**config.mk**
```make
export PLATFORM = asap7
export DESIGN_NAME = sram_ctrl_host_bridge
export DESIGN_NICKNAME = d
export VERILOG_FILES = /design/src/rtl/sram_host_pkg.sv /design/src/rtl/sram_ctrl_frame_shifter.sv /design/src/rtl/sram_ctrl_host_bridge.sv
export SDC_FILE = /design/constraint.sdc
export NUM_CORES = 1
export LEC_CHECK = 0
export ABC_AREA = 0
export BUFFER_PORTS_ARGS = -buffer_cell BUFx2_ASAP7_75t_R
export CAP_MARGIN = 20
export CORE_MARGIN = 2
export CORE_UTILIZATION = 50
export CORNER = TC
export DETAILED_ROUTE_END_ITERATION = 6
export PLACE_DENSITY = 0.74
export SETUP_SLACK_MARGIN = 50.0
export SKIP_CTS_REPAIR_TIMING = 1
export SLEW_MARGIN = 10
export SYNTH_ARGS = -nofsm -noshare
export SYNTH_HDL_FRONTEND = slang
export SYNTH_HIERARCHICAL = 1
export SYNTH_MINIMUM_KEEP_SIZE = 0
export SYNTH_SLANG_ARGS = --single-unit
```
**constraint.sdc**
```tcl
# times in ps, capacitances in fF
create_clock -name CLK -period 370 [get_ports CLK]
set_input_delay 74 -clock CLK [delete_from_list [all_inputs] [get_ports CLK]]
set_output_delay 74 -clock CLK [all_outputs]
set_load 0.5 [all_outputs]
```
**src/rtl/sram_host_pkg.sv**
```systemverilog
// Shared types and constants for the serial SRAM controller host bridge.
package sram_host_pkg;

  localparam int unsigned DATA_WIDTH  = 8;
  localparam int unsigned ADDR_WIDTH  = 10;
  localparam int unsigned FRAME_WIDTH = ADDR_WIDTH + DATA_WIDTH;

  localparam logic [1:0] CTRL_MODE_LOAD  = 2'b00;
  localparam logic [1:0] CTRL_MODE_READ  = 2'b01;
  localparam logic [1:0] CTRL_MODE_WRITE = 2'b11;

  typedef enum logic [3:0] {
    S_IDLE,
    S_LD_SETUP,
    S_LD_ARM,
    S_LD_GAP,
    S_LD_SHIFT,
    S_LD_WRDY,
    S_LD_REL1,
    S_LD_REL2,
    S_LD_WIDLE,
    S_XF_SETUP,
    S_XF_ARM,
    S_XF_WRDY,
    S_XF_REL1,
    S_XF_REL2,
    S_XF_WIDLE,
    S_DONE
  } state_e;

endpackage

```
**src/rtl/sram_ctrl_frame_shifter.sv**
```systemverilog
// Frame serializer toward CTRL_SI (LSB first) and byte deserializer from CTRL_SO.
module sram_ctrl_frame_shifter
  import sram_host_pkg::*;
#(
  parameter int unsigned FRAME_W = FRAME_WIDTH,
  parameter int unsigned BYTE_W  = DATA_WIDTH
) (
  input  logic               clk,
  input  logic               rst,
  input  logic               start,
  input  logic               shift,
  input  logic [FRAME_W-1:0] frame,
  input  logic               so,
  output logic               si,
  output logic [BYTE_W-1:0]  so_byte,
  output logic               done_c
);

  localparam int unsigned BIT_W = $clog2(BYTE_W);

  logic [FRAME_W-1:0] sr;
  logic [4:0]         cnt;

  assign done_c = shift && (cnt == 5'(FRAME_W - 1));

  // si always shows the bit of the current shift cycle; returns low after the last bit
  always_ff @(posedge clk) begin
    if (rst) begin
      sr      <= '0;
      cnt     <= '0;
      si      <= 1'b0;
      so_byte <= '0;
    end else if (start) begin
      sr      <= frame >> 1;
      si      <= frame[0];
      cnt     <= '0;
      so_byte <= '0;
    end else if (shift) begin
      if (cnt < 5'(BYTE_W)) so_byte[cnt[BIT_W-1:0]] <= so;
      if (done_c) begin
        si  <= 1'b0;
        cnt <= '0;
      end else begin
        si  <= sr[0];
        sr  <= sr >> 1;
        cnt <= cnt + 5'd1;
      end
    end
  end

endmodule

```
**src/rtl/sram_ctrl_host_bridge.sv**
```systemverilog
// Host-side master turning byte/word requests into SRAM controller load/xfer/flush sequences.
// Optional wait-state timeout abort: define SRAM_HOST_BRIDGE_TIMEOUT_EN.
module sram_ctrl_host_bridge
  import sram_host_pkg::*;
#(
  parameter int unsigned MEMORY_DATA_WIDTH = 8,
  parameter int unsigned MEMORY_ADDR_WIDTH = 10,
  parameter int unsigned TIMEOUT_CYCLES    = 4096
) (
  input  logic                           CLK,
  input  logic                           RST,
  input  logic                           REQ_VALID,
  output logic                           REQ_READY,
  input  logic                           REQ_WR,
  input  logic                           REQ_WORD,
  input  logic [MEMORY_ADDR_WIDTH-1:0]   REQ_ADDR,
  input  logic [2*MEMORY_DATA_WIDTH-1:0] REQ_WDATA,
  output logic                           RSP_VALID,
  output logic [2*MEMORY_DATA_WIDTH-1:0] RSP_RDATA,
  output logic                           RSP_ERR,
  output logic                           BUSY,
  output logic                           CTRL_BGN,
  output logic [1:0]                     CTRL_MODE,
  output logic                           LOAD_N,
  output logic                           CTRL_SI,
  input  logic                           CTRL_RDY,
  input  logic                           CTRL_SO
);

  localparam int unsigned DW = MEMORY_DATA_WIDTH;
  localparam int unsigned AW = MEMORY_ADDR_WIDTH;
  localparam int unsigned WW = 2 * MEMORY_DATA_WIDTH;
  localparam int unsigned FW = AW + DW;

  state_e        state_q, state_d;
  logic          flush_q, flush_d;
  logic          byte_q, byte_d;
  logic          wr_q, word_q;
  logic [AW-1:0] addr_q;
  logic [WW-1:0] wdata_q;
  logic [WW-1:0] rd_acc_q, rd_acc_d;
  logic          bgn_q, bgn_d, load_n_q, load_n_d;
  logic [1:0]    mode_q, mode_d;
  logic          ready_q, valid_q, err_q, busy_q;
  logic [WW-1:0] rdata_q;

  logic          accept_c, abort_c, sh_done_c;
  logic [AW-1:0] cur_addr_c;
  logic [DW-1:0] cur_data_c, so_byte;
  logic [FW-1:0] frame_c;

  assign accept_c = (state_q == S_IDLE) && REQ_VALID && ready_q;

  // Word ops send the odd (high) byte first; flush frames are all zero
  assign cur_addr_c = word_q ? {addr_q[AW-1:1], ~byte_q} : addr_q;
  assign cur_data_c = !wr_q ? '0 : (word_q && !byte_q) ? wdata_q[WW-1:DW] : wdata_q[DW-1:0];
  assign frame_c    = flush_q ? '0 : {cur_addr_c, cur_data_c};

`ifdef SRAM_HOST_BRIDGE_TIMEOUT_EN
  logic [15:0] tmo_q;
  logic        wait_c, wait_ok_c;

  assign wait_c    = (state_q == S_LD_WRDY) || (state_q == S_LD_WIDLE) ||
                     (state_q == S_XF_WRDY) || (state_q == S_XF_WIDLE);
  assign wait_ok_c = ((state_q == S_LD_WRDY) || (state_q == S_XF_WRDY)) ? CTRL_RDY : !CTRL_RDY;
  assign abort_c   = wait_c && !wait_ok_c && (tmo_q >= 16'(TIMEOUT_CYCLES));

  always_ff @(posedge CLK) begin
    if (RST || (state_d != state_q)) tmo_q <= '0;
    else if (wait_c)                 tmo_q <= tmo_q + 16'd1;
  end
`else
  assign abort_c = 1'b0;
`endif

  sram_ctrl_frame_shifter #(
    .FRAME_W (FW),
    .BYTE_W  (DW)
  ) u_shifter (
    .clk     (CLK),
    .rst     (RST),
    .start   (state_q == S_LD_GAP),
    .shift   (state_q == S_LD_SHIFT),
    .frame   (frame_c),
    .so      (CTRL_SO),
    .si      (CTRL_SI),
    .so_byte (so_byte),
    .done_c  (sh_done_c)
  );

  // Next state, then next controller drive from the state being entered
  always_comb begin
    state_d  = state_q;
    flush_d  = flush_q;
    byte_d   = byte_q;
    rd_acc_d = rd_acc_q;
    bgn_d    = bgn_q;
    mode_d   = mode_q;
    load_n_d = load_n_q;

    case (state_q)
      S_IDLE: if (accept_c) begin
        state_d  = S_LD_SETUP;
        flush_d  = 1'b0;
        byte_d   = 1'b0;
        rd_acc_d = '0;
      end
      S_LD_SETUP: state_d = S_LD_ARM;
      S_LD_ARM:   state_d = S_LD_GAP;
      S_LD_GAP:   state_d = S_LD_SHIFT;
      S_LD_SHIFT: if (sh_done_c) state_d = S_LD_WRDY;
      S_LD_WRDY:  if (CTRL_RDY) state_d = S_LD_REL1;
      S_LD_REL1:  state_d = S_LD_REL2;
      S_LD_REL2:  state_d = S_LD_WIDLE;
      S_LD_WIDLE: if (!CTRL_RDY) begin
        if (!flush_q) begin
          state_d = S_XF_SETUP;
        end else begin
          if (word_q && !byte_q) rd_acc_d[WW-1:DW] = so_byte;
          else                   rd_acc_d[DW-1:0]  = so_byte;
          if (word_q && !byte_q) begin
            state_d = S_LD_SETUP;
            byte_d  = 1'b1;
            flush_d = 1'b0;
          end else begin
            state_d = S_DONE;
          end
        end
      end
      S_XF_SETUP: state_d = S_XF_ARM;
      S_XF_ARM:   state_d = S_XF_WRDY;
      S_XF_WRDY:  if (CTRL_RDY) state_d = S_XF_REL1;
      S_XF_REL1:  state_d = S_XF_REL2;
      S_XF_REL2:  state_d = S_XF_WIDLE;
      S_XF_WIDLE: if (!CTRL_RDY) begin
        if (!wr_q) begin
          state_d = S_LD_SETUP;
          flush_d = 1'b1;
        end else if (word_q && !byte_q) begin
          state_d = S_LD_SETUP;
          byte_d  = 1'b1;
        end else begin
          state_d = S_DONE;
        end
      end
      S_DONE:  state_d = S_IDLE;
      default: state_d = S_IDLE;
    endcase

    if (abort_c) state_d = S_DONE;

    case (state_d)
      S_LD_SETUP: begin
        bgn_d  = 1'b1;
        mode_d = CTRL_MODE_LOAD;
      end
      S_XF_SETUP: begin
        bgn_d  = 1'b1;
        mode_d = wr_q ? CTRL_MODE_WRITE : CTRL_MODE_READ;
      end
      S_LD_ARM, S_XF_ARM:   load_n_d = 1'b0;
      S_LD_REL1, S_XF_REL1: bgn_d    = 1'b0;
      S_LD_REL2, S_XF_REL2: load_n_d = 1'b1;
      default: ;
    endcase

    if (abort_c) begin
      bgn_d    = 1'b0;
      load_n_d = 1'b1;
    end
  end

  always_ff @(posedge CLK) begin
    if (RST) begin
      state_q  <= S_IDLE;
      flush_q  <= 1'b0;
      byte_q   <= 1'b0;
      wr_q     <= 1'b0;
      word_q   <= 1'b0;
      addr_q   <= '0;
      wdata_q  <= '0;
      rd_acc_q <= '0;
      bgn_q    <= 1'b0;
      mode_q   <= CTRL_MODE_LOAD;
      load_n_q <= 1'b1;
      ready_q  <= 1'b1;
      valid_q  <= 1'b0;
      err_q    <= 1'b0;
      busy_q   <= 1'b0;
      rdata_q  <= '0;
    end else begin
      state_q  <= state_d;
      flush_q  <= flush_d;
      byte_q   <= byte_d;
      rd_acc_q <= rd_acc_d;
      bgn_q    <= bgn_d;
      mode_q   <= mode_d;
      load_n_q <= load_n_d;
      ready_q  <= (state_d == S_IDLE);
      busy_q   <= (state_d != S_IDLE);
      valid_q  <= (state_d == S_DONE);
      err_q    <= abort_c;
      if ((state_d == S_DONE) && !abort_c && !wr_q) rdata_q <= rd_acc_d;
      if (accept_c) begin
        wr_q    <= REQ_WR;
        word_q  <= REQ_WORD;
        addr_q  <= REQ_ADDR;
        wdata_q <= REQ_WDATA;
      end
    end
  end

  assign REQ_READY = ready_q;
  assign RSP_VALID = valid_q;
  assign RSP_RDATA = rdata_q;
  assign RSP_ERR   = err_q;
  assign BUSY      = busy_q;
  assign CTRL_BGN  = bgn_q;
  assign CTRL_MODE = mode_q;
  assign LOAD_N    = load_n_q;

endmodule

```
# [After elaboration in Yosys (flattened, before gate mapping)]
# Index checks and enable logic that the tools add are counted.
[op_classes] n_addsub=1 n_lt_le_gt_ge=3 n_eq_ne=32 mux=47 bitwise_logic=1 reduce_logical=25
[op_table] cell="case mux 4 bit (16 select lines)" n=1
[op_table] cell="== test 4 bit (second input constant)" n=13
[op_table] cell="two-way mux 17 bit" n=3
[op_table] cell="two-way mux 16 bit" n=3
[op_table] cell="two-way mux 4 bit" n=9
[op_table] cell="two-way mux 8 bit" n=4
[op_table] cell="case mux 16 bit (2 select lines)" n=1
[op_table] cell="== test 4 x 3 -> 1 bit (second input constant)" n=6
[op_table] cell="two-way mux 18 bit" n=1
[op_table] cell="two-way mux 1 bit" n=16
[op_table] cell="== test 4 x 2 -> 1 bit (second input constant)" n=3
[op_table] cell="!= test 2 bit (second input constant)" n=6
[op_table] cell="OR reduction 2 bit" n=5
[op_table] cell="bitwise mux 8 bit" n=1
[op_table] cell="== test 4 x 1 -> 1 bit (second input constant)" n=2
[op_table] cell="zero test 4 bit" n=2
[op_table] cell="nonzero test 2 bit" n=4
[op_table] cell="logical AND 1 bit" n=6
[op_table] cell="case mux 1 bit (3 select lines)" n=2
[op_table] cell="AND reduction 6 bit" n=1
[op_table] cell="adder 5 x 1 -> 5 bit (second input constant)" n=1
[op_table] cell="== test 5 bit (second input constant)" n=1
[op_table] cell="< comparator 5 x 4 -> 1 bit (second input constant)" n=1
[op_table] cell="two-way mux 5 bit" n=1
[op_table] cell="other kinds (13)" n=16
[totals] regBits=104 in_bits=33 output_inout_bits=25 elab_cells=128

# [Depth between registers and ports, before layout]
# Gate-level depths: netlist of run 1.
[logic_depth] word_depth=9 mapped_depth=13 ltp_nobuf=11

# [Hierarchy]
# Netlist of run 1, hierarchy kept.
[by_module_without_submodules] module="sram_ctrl_host_bridge" instances=1 cells_each=402 area_per_inst_um2=53.713 seq_area_each_um2=21.287
[by_module_without_submodules] module="sram_ctrl_frame_shifter" instances=1 cells_each=213 area_per_inst_um2=25.121 seq_area_each_um2=9.040

# [Worst setup path before layout of run 1]
# Ideal clock, no wire load.
[synth_timing] path_type="reg-to-reg" from="register state_q[1]" to="register rdata_q[10], in the netlist RSP_RDATA[10]" setup_ps=20.9 arrival_time_ps=388.1 t_required_ps=349.1 path_slack_ps=-39.0 stages_incl_launch_ff=14 period_less_slack_ps=409.0 path_cell_list="DFFHQNx1 BUFx3 AND2x2 AND3x1 INVx1 OR5x1 INVx1 INVx1 AND4x1 OAI21x1 NAND2x1 BUFx2 OR5x1 OAI21x1"
[synth_between] word_cells_on_any_way=30 classes_between="eq/ne: 16; mux: 9; reduce/logical: 5"
[synth_lines] element="start: declaration" line="sram_ctrl_host_bridge.sv:35" text="state_e state_q, state_d;"
[synth_lines] element="start signal: assignment" line="sram_ctrl_host_bridge.sv:192" text="state_q <= state_d;"
[synth_lines] element="== test 4 x 3 -> 1 bit" line="sram_ctrl_host_bridge.sv:83" text=".shift (state_q == S_LD_SHIFT),"
[synth_lines] element="logical AND 1 bit" line="sram_ctrl_frame_shifter.sv:24" text="assign done_c = shift && (cnt == 5'(FRAME_W - 1));"
[synth_lines] element="named net sh_done_c" line="sram_ctrl_host_bridge.sv:47" text="logic accept_c, abort_c, sh_done_c;"
[synth_lines] element="two-way mux 4 bit" line="sram_ctrl_host_bridge.sv:111" text="S_LD_SHIFT: if (sh_done_c) state_d = S_LD_WRDY;"
[synth_lines] element="case mux 4 bit (16 select lines)" line="sram_ctrl_host_bridge.sv:101" text="case (state_q)"
[synth_lines] element="== test 4 bit" line="sram_ctrl_host_bridge.sv:203" text="if ((state_d == S_DONE) && !abort_c && !wr_q) rdata_q <= rd_acc_d;"
[synth_lines] element="logical AND 1 bit" line="sram_ctrl_host_bridge.sv:203"
[synth_lines] element="end signal: assignment" line="sram_ctrl_host_bridge.sv:203"
[synth_lines] element="end: declaration" line="sram_ctrl_host_bridge.sv:45" text="logic [WW-1:0] rdata_q;"
# The timed path passes the listed nets, and every way through them passes these cells.
# A chain may end at the register's enable or synchronous reset.

# [Final worst setup path of run 1]
[layout_timing] from="register state_q[1]" to="register rdata_q[0], in the netlist RSP_RDATA[0]"
# The elaborated chain is that of the path after synthesis.

==> summary.md, run 1 <==
| Metric | Value |
|---|---|
| M2 WL | 620 microns |
| Final Hold Slack | 33.0 ps |
| Maximum buffer depth of the clock tree | 2 |
| Initial DRC count | 142 |
| FILL cells | 744 |
| CP Launch Point | state_q[1] |
| Antenna cells | 0 |
| Drt wl/cell | 1.98 microns |
| Commonest cells in the netlist | DFFHQNx1 (104), INVx1 (91), OA211x2 (56) |
| Hold Path Class | input port to flop |
| Synth-to-Final Area Change | 9.77% |
| Slew @ Worst Pin | 146 ps |
| Post-Syn Nets | 648 |
| Final WL | 1.50 mm |
| Initial Util | 52.0% |
| Skew-Pair Late Insertion Delay | 68 ps |
| Total grt overflow | 0 |
| Final setup violation count | 0 |
| Final hold violation count | 0 |
| Crit path depth | 13 |
| Pwr dens | 12800 nW/um^2 |
| Crit. End Element | flop |
| Count leader, synth | DFFHQNx1 |
| Top post-synthesis cells by area | DFFHQNx1 (38%), OA211x2 (8.3%), NAND2x1 (5.1%) |
| Flops & latches, synth | 104 |
| Compound-Gate Fraction of Synth Area | 26.9% |
| Worst path cell trace | AND2x4 -> AND3x4 -> INVx2 -> OR5x1 -> INVx1 -> INVx1 -> AND4x1 -> OAI21x1 -> BUFx6f -> NAND2x2 -> NOR3x2 -> BUFx12f -> OAI21x1 |
| XOR/XNOR share of the synthesized area | 0.407% |
| Pre-CTS setup slack | 19.5 ps |
| Worst path max stage delay | 61 ps |
| Post-DP HPWL | 1.06 mm |
| Nets@finish | 693 |
| Quantity of I/O buffers inserted on ports | 56 |
| M4 wire length | 118 microns |
| Post-DR vias/cell | 7.30 |
| Vias | 5512 |
| Adder-cell share of the synthesized area | 0% |
| Total Routing Usage GR | 6.31% |
| Crit path max fanout | 16 |
| Overall Power | 1.11 mW |
| Gate power share | 40.6% |
| Post-synth top flop | DFFHQNx1 |
| Req. time, crit path | 423 ps |
| Clk root buf | BUFx4 |
| Simple logic cell fraction of the synthesized area | 23.9% |
| Max-cap violations | 0 |
| Max_slew headroom | 54.5% |
| Top Family by Delay on Critical Path | simple AND/OR/NAND/NOR gates |
| R2r setup slk | 21 ps |
| Placer congestion estimate | 0.561 |
| Outcome | finished, final reports clean |
| CTS Buf Count | 9 |
| Clk sink count | 104 |
| Syn Area/Cell | 0.128 sq um |
| Crit Path Class | flop to flop |
| Worst setup path end | RSP_RDATA[0] |
| Psw | 0.404 mW |
| Die ar. | 274 sq um |
| Synth cell types | 39 |
| R2R Path End | RSP_RDATA[0] |
| Top cell type's share of synthesized area | 38.5% |
| Area leader, netlist | DFFHQNx1 |
| CTS tree | built |
| Area of the multi-input gates | 41.3 sq um |
| Sequential cell area | 30.3 sq um |
| Worst setup margin | 21.4 ps |
| Reg2Reg Depth | 13 |
| Global-route wire length before repair | 2.36 mm |
| Placed cells | 733 |
| CP Launch Type | flop |
| DIE WIDTH | 16.6 microns |
| Clock skew | 5.17 ps |
| Setup TNS | 0 ps |
| Synth Instances | 615 |
| CP bufs+invs | 5 |
| Largest family of logic cells by synthesized area | compound AO/OA/AOI/OAI gates |
| Synth Cell Area | 78.8 sq um |
| Pint | 0.703 mW |
| Share of cells above drive strength 1 | 33.7% |
| Worst vdd ir | 0.00353 V |
| Clock power frac | 16.6% |
| Final non-filler cell total | 755 |
| Share of the yosys chip area belonging to registers | 38.5% |
| Post-route minimum period | 349 ps |
| Tcrit/Tclk final | 94.2% |
| Leak Pwr | 81.7 nW |
| Largest net degree at the start of global routing | 58 |
| Core footprint | 152 sq um |
| Clock-pin slew on the worst setup and hold paths | 32 ps |
| RSZ-0062 raised after global routing | yes |
| Reg-to-Reg Start | state_q[1] |
| Syn. warnings | 33 |
| Antenna-violating nets left | 0 |
| Die height | 16.6 microns |
| CP arrival | 402 ps |
| Async set or reset register ratio after synthesis | 0% |
| Seq pwr share | 42.8% |
| Row count | 45 |
| CTS H-tree depth | 3 |
| Switching portion of total power | 36.5% |
| Max Fclk | 2870 MHz |
| DR WL M3 | 729 microns |
| Pre-antenna DRT Iters | 4 |
| Vias in the first global route | 5020 |
| # DRC | 0 |
| Worst path slowest cell | DFFHQNx1 |
| Final Slew Violations | 0 |
| IO Count | 58 |
==> power by group through the flow <==
stage	Combinational, mW	Sequential [mW]	Clock [mW]
3_5_place_dp	0.412	0.489	0
6_report	0.449	0.474	0.184
4_1_cts	0.414	0.474	0.185
5_1_grt	0.471	0.478	0.195
3_3_place_gp	0.408	0.489	0
2_1_floorplan	0.382	0.486	0
==> final cells by class <==
class / instances / area share [%]
Inverter: 93 / 4.82
Tap cell: 90 / 3.03
Sequential cell: 104 / 35.0
Timing Repair Buffer: 76 / 7.16
Multi-Input combinational cell: 375 / 47.7
Clock buffer: 11 / 1.43
Clock inverter: 5 / 0.758
Tie cell: 1 / 0.0505
==> sequential cells by signal, indices dropped and copies added (netlist names), 2 cells and up <==
signal	flops
rd_acc_q	16
u_shifter/sr	17
state_q	4
wdata_q	16
RSP_RDATA	16
u_shifter/so_byte	8
addr_q	10
u_shifter/cnt	5
CTRL_MODE	2
==> layer usage <==
layer / vias to the layer above / global-route usage (%) / part of all wire (%)
M4: 40 / 2.34 / 7.9
M3: 266 / 12.4 / 49
M5: 0 / 1.49 / 1.8
M6: 0 / 0 / 0
M7: - / 0 / 0
M1: 2218 / - / -
M2: 2988 / 14.4 / 41
==> cell families (layout without fill, tap and decap cells) <==
group,Yosys count,after routing
flops,104,104
xor+xnor,2,2
other cells,1,1
simple gates,199,202
compound gates,171,171
buf+inv,138,185
==> cells in the final DEF (no fill, tap or decap), drive strengths merged, types with 8 or more instances in the layout <==
cell    count
OA22       16
OR3         9
OAI21      23
AND2       12
NOR2       37
OA211      56
BUF        87
OR2        19
INV        97
OR5        18
NAND2      51
AND3       40
AOI22      17
DFFHQN    104
AOI211      9
OR4         8
AO21       28
==> through the flow <==
stage,utilization [%],cell area [sq um]
after global routing,57.1,86.5
after CTS,56.2,85.2
final,57.1,86.5
after detailed placement,55.0,83.3
after global placement,55.0,83.3
after floorplan,-,79.1
==> how the worst min path moves through the flow <==
| stage | from | end | cells past startpoint |
|---|---|---|---|
| 6_report | REQ_WDATA[6] | wdata_q[6] | 2 |
| 5_1_grt | REQ_WDATA[11] | wdata_q[11] | 2 |
| 2_1_floorplan | rd_acc_q[15] | rd_acc_q[15] | 2 |
| 4_1_cts | REQ_WDATA[11] | wdata_q[11] | 2 |
| 3_3_place_gp | rd_acc_q[2] | rd_acc_q[2] | 2 |
| 3_5_place_dp | rd_acc_q[2] | rd_acc_q[2] | 2 |
Power figures use the tool's default switching activity.
==> inputs of run 2 (changes only) <==
MAX_ROUTING_LAYER = M5   (was not set)
SETUP_SLACK_MARGIN = not set   (was 50.0)
==> run 2 against run 1 <==
Compared with the run above: sequential power is essentially flat; sequential cell count stayed put; critical path depth fell by 2; cell count fell by 0.26%; routed wire length down 2.3%; fmax grew 0.17%; clock-buffer cell count rose by 2; die area did not move; via count fell by 0.62%; hold slack got worse by 2.6 ps; register-to-register slack is essentially flat; clock power grew 16%.
==> summary.md, run 2 (same netlist as run 1, synthesis figures left out) <==
| Metric | Value |
|---|---|
| IO Count | 58 |
| Leak Pwr | 81.4 nW |
| Pre-antenna DRT Iters | 4 |
| Min-delay src | RST |
| Share of cells above drive strength 1 | 33.0% |
| DIE WIDTH | 16.6 microns |
| Drt wl/cell | 1.94 microns |
| Worst setup margin | 22.0 ps |
| Die ar. | 274 sq um |
| Synth-to-Final Area Change | 9.15% |
| Crit path max fanout | 18 |
| Quantity of I/O buffers inserted on ports | 56 |
| Total Routing Usage GR | 8.29% |
| Post-DR vias/cell | 7.27 |
| Total grt overflow | 0 |
| Antenna cells | 0 |
| Crit Path Class | flop to flop |
| Clk root buf | BUFx4 |
| Global-route wire length before repair | 2.38 mm |
| Clock skew | 4.78 ps |
| Final setup violation count | 0 |
| Nets@finish | 691 |
| Antenna-violating nets left | 0 |
| Reg-to-Reg Start | state_q[0] |
| RSZ-0062 raised after global routing | no |
| CTS tree | built |
| Initial Util | 52.0% |
| Row count | 45 |
| Pwr dens | 12800 nW/um^2 |
| DR WL M3 | 700 microns |
| # DRC | 0 |
| M2 WL | 579 microns |
| Crit. End Element | flop |
| Largest net degree at the start of global routing | 58 |
| Core footprint | 152 sq um |
| Max Fclk | 2870 MHz |
| Commonest cells after routing, fill and taps aside | DFFHQNx1 (104), INVx1 (90), BUFx2 (57) |
| Max_slew headroom | 50.2% |
| Hold Crit Depth | 2 |
| Most common cell after layout, fill and taps aside | DFFHQNx1 |
| CP arrival | 404 ps |
| Final hold violation count | 0 |
| Pre-CTS setup slack | 21.7 ps |
| Max-cap violations | 0 |
| CP Launch Type | flop |
| Maximum buffer depth of the clock tree | 2 |
| Setup TNS | 0 ps |
| Final Slew Violations | 0 |
| Vias in the first global route | 4978 |
| Top Layer Used | M5 |
| Largest register FFs | 17 |
| Tcrit/Tclk final | 94.1% |
| Clk sink count | 104 |
| Clock-pin slew on the worst setup and hold paths | 30 ps |
| CTS H-tree depth | 3 |
| Die height | 16.6 microns |
| Placer congestion estimate | 0.597 |
| Req. time, crit path | 426 ps |
| Skew-Pair Late Insertion Delay | 69 ps |
| Initial DRC count | 180 |
| CTS Buf Count | 9 |
| Post-route minimum period | 348 ps |
| Post-DP HPWL | 1.04 mm |
| Top reg by flops | u_shifter/sr |
| Hold Path Class | input port to flop |
| CP Launch Point | state_q[0] |
| Vias | 5478 |
| Worst vdd ir | 0.00411 V |
| Final WL | 1.46 mm |
| Outcome | finished, final reports clean |
| Slew @ Worst Pin | 159 ps |
| Overall Power | 1.10 mW |
| M4 wire length | 156 microns |
| Reg2Reg Depth | 11 |
run 2: changes by cell type in the layout (fill, tap and decap cells not counted), moves of 2 or more:
cell	change
NAND2x2	-4
BUFx3	+3
INVx3	-3
AND3x1	+2
AND3x4	-2
INVx5	+2
run 2: layout make-up:
class | count | area, sq um
tap | 90 | 2.62
timing repair buffer | 77 | 6.09
clock inverter | 3 | 0.554
inverter | 93 | 4.17
fill | 794 | 65.5
tie | 1 | 0.0437
clock buffer | 13 | 1.75
sequential | 104 | 30.3
multi-input combinational | 372 | 40.5
run 2: through the flow:
step / hold WS (ps) / cells / cell area [sq um] / utilization (%)
6_report: 30.4 / 753 / 86.1 / 56.8
3_3_place_gp: 63.2 / 733 / 83.3 / 55.0
2_1_floorplan: 61.7 / 615 / 79.1 / -
5_1_grt: 27.1 / 753 / 86.1 / 56.8
3_5_place_dp: 63.9 / 733 / 83.3 / 55.0
4_1_cts: 28.9 / 749 / 85.6 / 56.5
run 2: final timing paths:
path	endpoint	slack, ps
worst max-delay path	RSP_RDATA[4]	22
worst min-delay path	state_q[1]	30
worst max register to register	RSP_RDATA[4]	22
worst min register to register	rd_acc_q[15]	63
run 2: worst max-delay path, stage by stage (launching register included):
cell and delay, ps:
DFFHQNx1 61, AND2x4 23, AND3x1 30, INVx2 10, OR5x1 52, INVx1 13, INVx1 8, AND4x1 17
OAI21x1 21, NAND2x2 31, OR5x1 57, OAI21x1 10
run 2: metal layers:
layer / up-vias / GRT usage (%)
M7: - / -
M4: 31 / 3.35
M1: 2211 / -
M5: 0 / 1.22
M6: 0 / -
M3: 292 / 12.1
M2: 2944 / 14.4
run 2: where the power goes:
part / leakage, nW / internal [mW] / switching [mW]
Combinational: 55.7 / 0.182 / 0.233
Clock: 2.73 / 0.0958 / 0.119
Sequential: 23.0 / 0.434 / 0.0390
==> inputs of run 3 (changes only) <==
BUFFER_PORTS_ARGS = not set   (was -buffer_cell BUFx2_ASAP7_75t_R)
DONT_BUFFER_PORTS = 1   (was not set)
PLACE_DENSITY = 0.7   (was 0.74)
==> run 3 against run 2 <==
Compared with the run above: die area is the same; fmax shrank 1.3%; clock power grew 2%; largest cell class unchanged; clock-buffer cell count shrank 1; cell count shrank 7.8%; first-iteration DRC count grew 21%; critical path type unchanged; routed wire length grew 0.34%.
==> summary.md, run 3 (same netlist as run 1, synthesis figures left out) <==
| Metric | Value |
|---|---|
| M4 wire length | 163 microns |
| Clock-pin slew on the worst setup and hold paths | 33 ps |
| Req. time, crit path | 425 ps |
| CP Launch Type | flop |
| Pwr dens | 13300 nW/um^2 |
| Final setup violation count | 0 |
| DR WL M3 | 681 microns |
| Drt wl/cell | 2.11 microns |
| Share of cells above drive strength 1 | 26.5% |
| Row count | 45 |
| Hold Path Class | input port to flop |
| Max-cap violations | 0 |
| CP arrival | 408 ps |
| Initial DRC count | 217 |
| DIE WIDTH | 16.6 microns |
| Post-DR vias/cell | 7.51 |
| Crit. End Element | flop |
| Clk root buf | BUFx4 |
| Overall Power | 1.09 mW |
| Slew @ Worst Pin | 159 ps |
| Top Layer Used | M5 |
| Final Hold Slack | 5.63 ps |
| Worst setup margin | 17.5 ps |
| Pre-antenna DRT Iters | 4 |
| Maximum buffer depth of the clock tree | 2 |
| Max Fclk | 2840 MHz |
| Crit path max fanout | 18 |
| CTS tree | built |
| M2 WL | 579 microns |
| Crit Path Class | flop to flop |
| Global-route wire length before repair | 2.30 mm |
| Synth-to-Final Area Change | 4.24% |
| Placer congestion estimate | 0.557 |
| Total Routing Usage GR | 8.07% |
| Vias | 5212 |
| Clock skew | 5.54 ps |
| Top reg by flops | u_shifter/sr |
| Total grt overflow | 0 |
| Core footprint | 152 sq um |
| Post-route minimum period | 352 ps |
| Quantity of I/O buffers inserted on ports | 0 |
| Max_slew headroom | 50.2% |
| Leak Pwr | 75.8 nW |
| Skew-Pair Late Insertion Delay | 68 ps |
| Largest net degree at the start of global routing | 60 |
| Dpl cell area | 79.0 sq um |
| IO Count | 58 |
| Final WL | 1.47 mm |
| Antenna cells | 0 |
| Final Slew Violations | 0 |
| Commonest cells after routing, fill and taps aside | DFFHQNx1 (104), INVx1 (90), OA211x2 (56) |
| CTS Buf Count | 9 |
| Antenna-violating nets left | 0 |
| Outcome | finished, final reports clean |
| Initial Util | 52.0% |
| Pre-CTS setup slack | 16.9 ps |
| Clk sink count | 104 |
| Vias in the first global route | 4711 |
| Core Util, Final | 54.2% |
| RSZ-0062 raised after global routing | no |
| # DRC | 0 |
| Final hold violation count | 0 |
| Post-DP HPWL | 1.03 mm |
| Most common cell after layout, fill and taps aside | DFFHQNx1 |
| Nets@finish | 632 |
| Die height | 16.6 microns |
| Die ar. | 274 sq um |
| Worst vdd ir | 0.00348 V |
| Tcrit/Tclk final | 95.3% |
| Largest register FFs | 17 |
| Final instance area | 82.2 sq um |
| CTS H-tree depth | 3 |
-- run 3: worst paths after layout --
| kind | to | from | depth (start not counted) | slack, ps |
|---|---|---|---|---|
| max | RSP_RDATA[4] | state_q[0] | 11 | 18 |
| min | REQ_READY | RST | 1 | 6 |
| max reg2reg | RSP_RDATA[4] | state_q[0] | 11 | 18 |
| min reg2reg | rd_acc_q[11] | rd_acc_q[11] | 2 | 63 |
-- run 3: routing by layer --
| metal | vias up | GRT usage, % |
|---|---|---|
| M6 | 0 | - |
| M4 | 41 | 3.45 |
| M1 | 2094 | - |
| M5 | 0 | 1.71 |
| M3 | 243 | 11.4 |
| M7 | - | - |
| M2 | 2834 | 13.8 |
-- run 3: cell type report --
class / count / area [sq um]
fill: 786 / 69.4
multi-input combinational: 372 / 40.5
tie: 1 / 0.0437
inverter: 93 / 4.17
tap: 90 / 2.62
clock inverter: 4 / 1.06
sequential: 104 / 30.3
clock buffer: 12 / 1.68
timing repair buffer: 18 / 1.78
-- run 3: report_power, final --
part / total (mW) / switching (mW) / internal, mW
Sequential: 0.474 / 0.0403 / 0.434
Combinational: 0.399 / 0.226 / 0.173
Clock: 0.218 / 0.123 / 0.0951
-- run 3: worst max-delay path: stages (launching register included) --
cell      delay (ps)
DFFHQNx1          62
AND2x4            23
AND3x1            30
INVx2             10
OR5x1             52
INVx1             13
INVx1              9
AND4x1            17
OAI21x1           21
NAND2x2           31
OR5x1             56
OAI21x1           11
-- run 3: metrics by stage --
stage	TNS, ps	std cells
after detailed placement	0	674
after global placement	0	674
after global routing	0	694
after floorplan	-123	615
after CTS	0	690
final	0	694
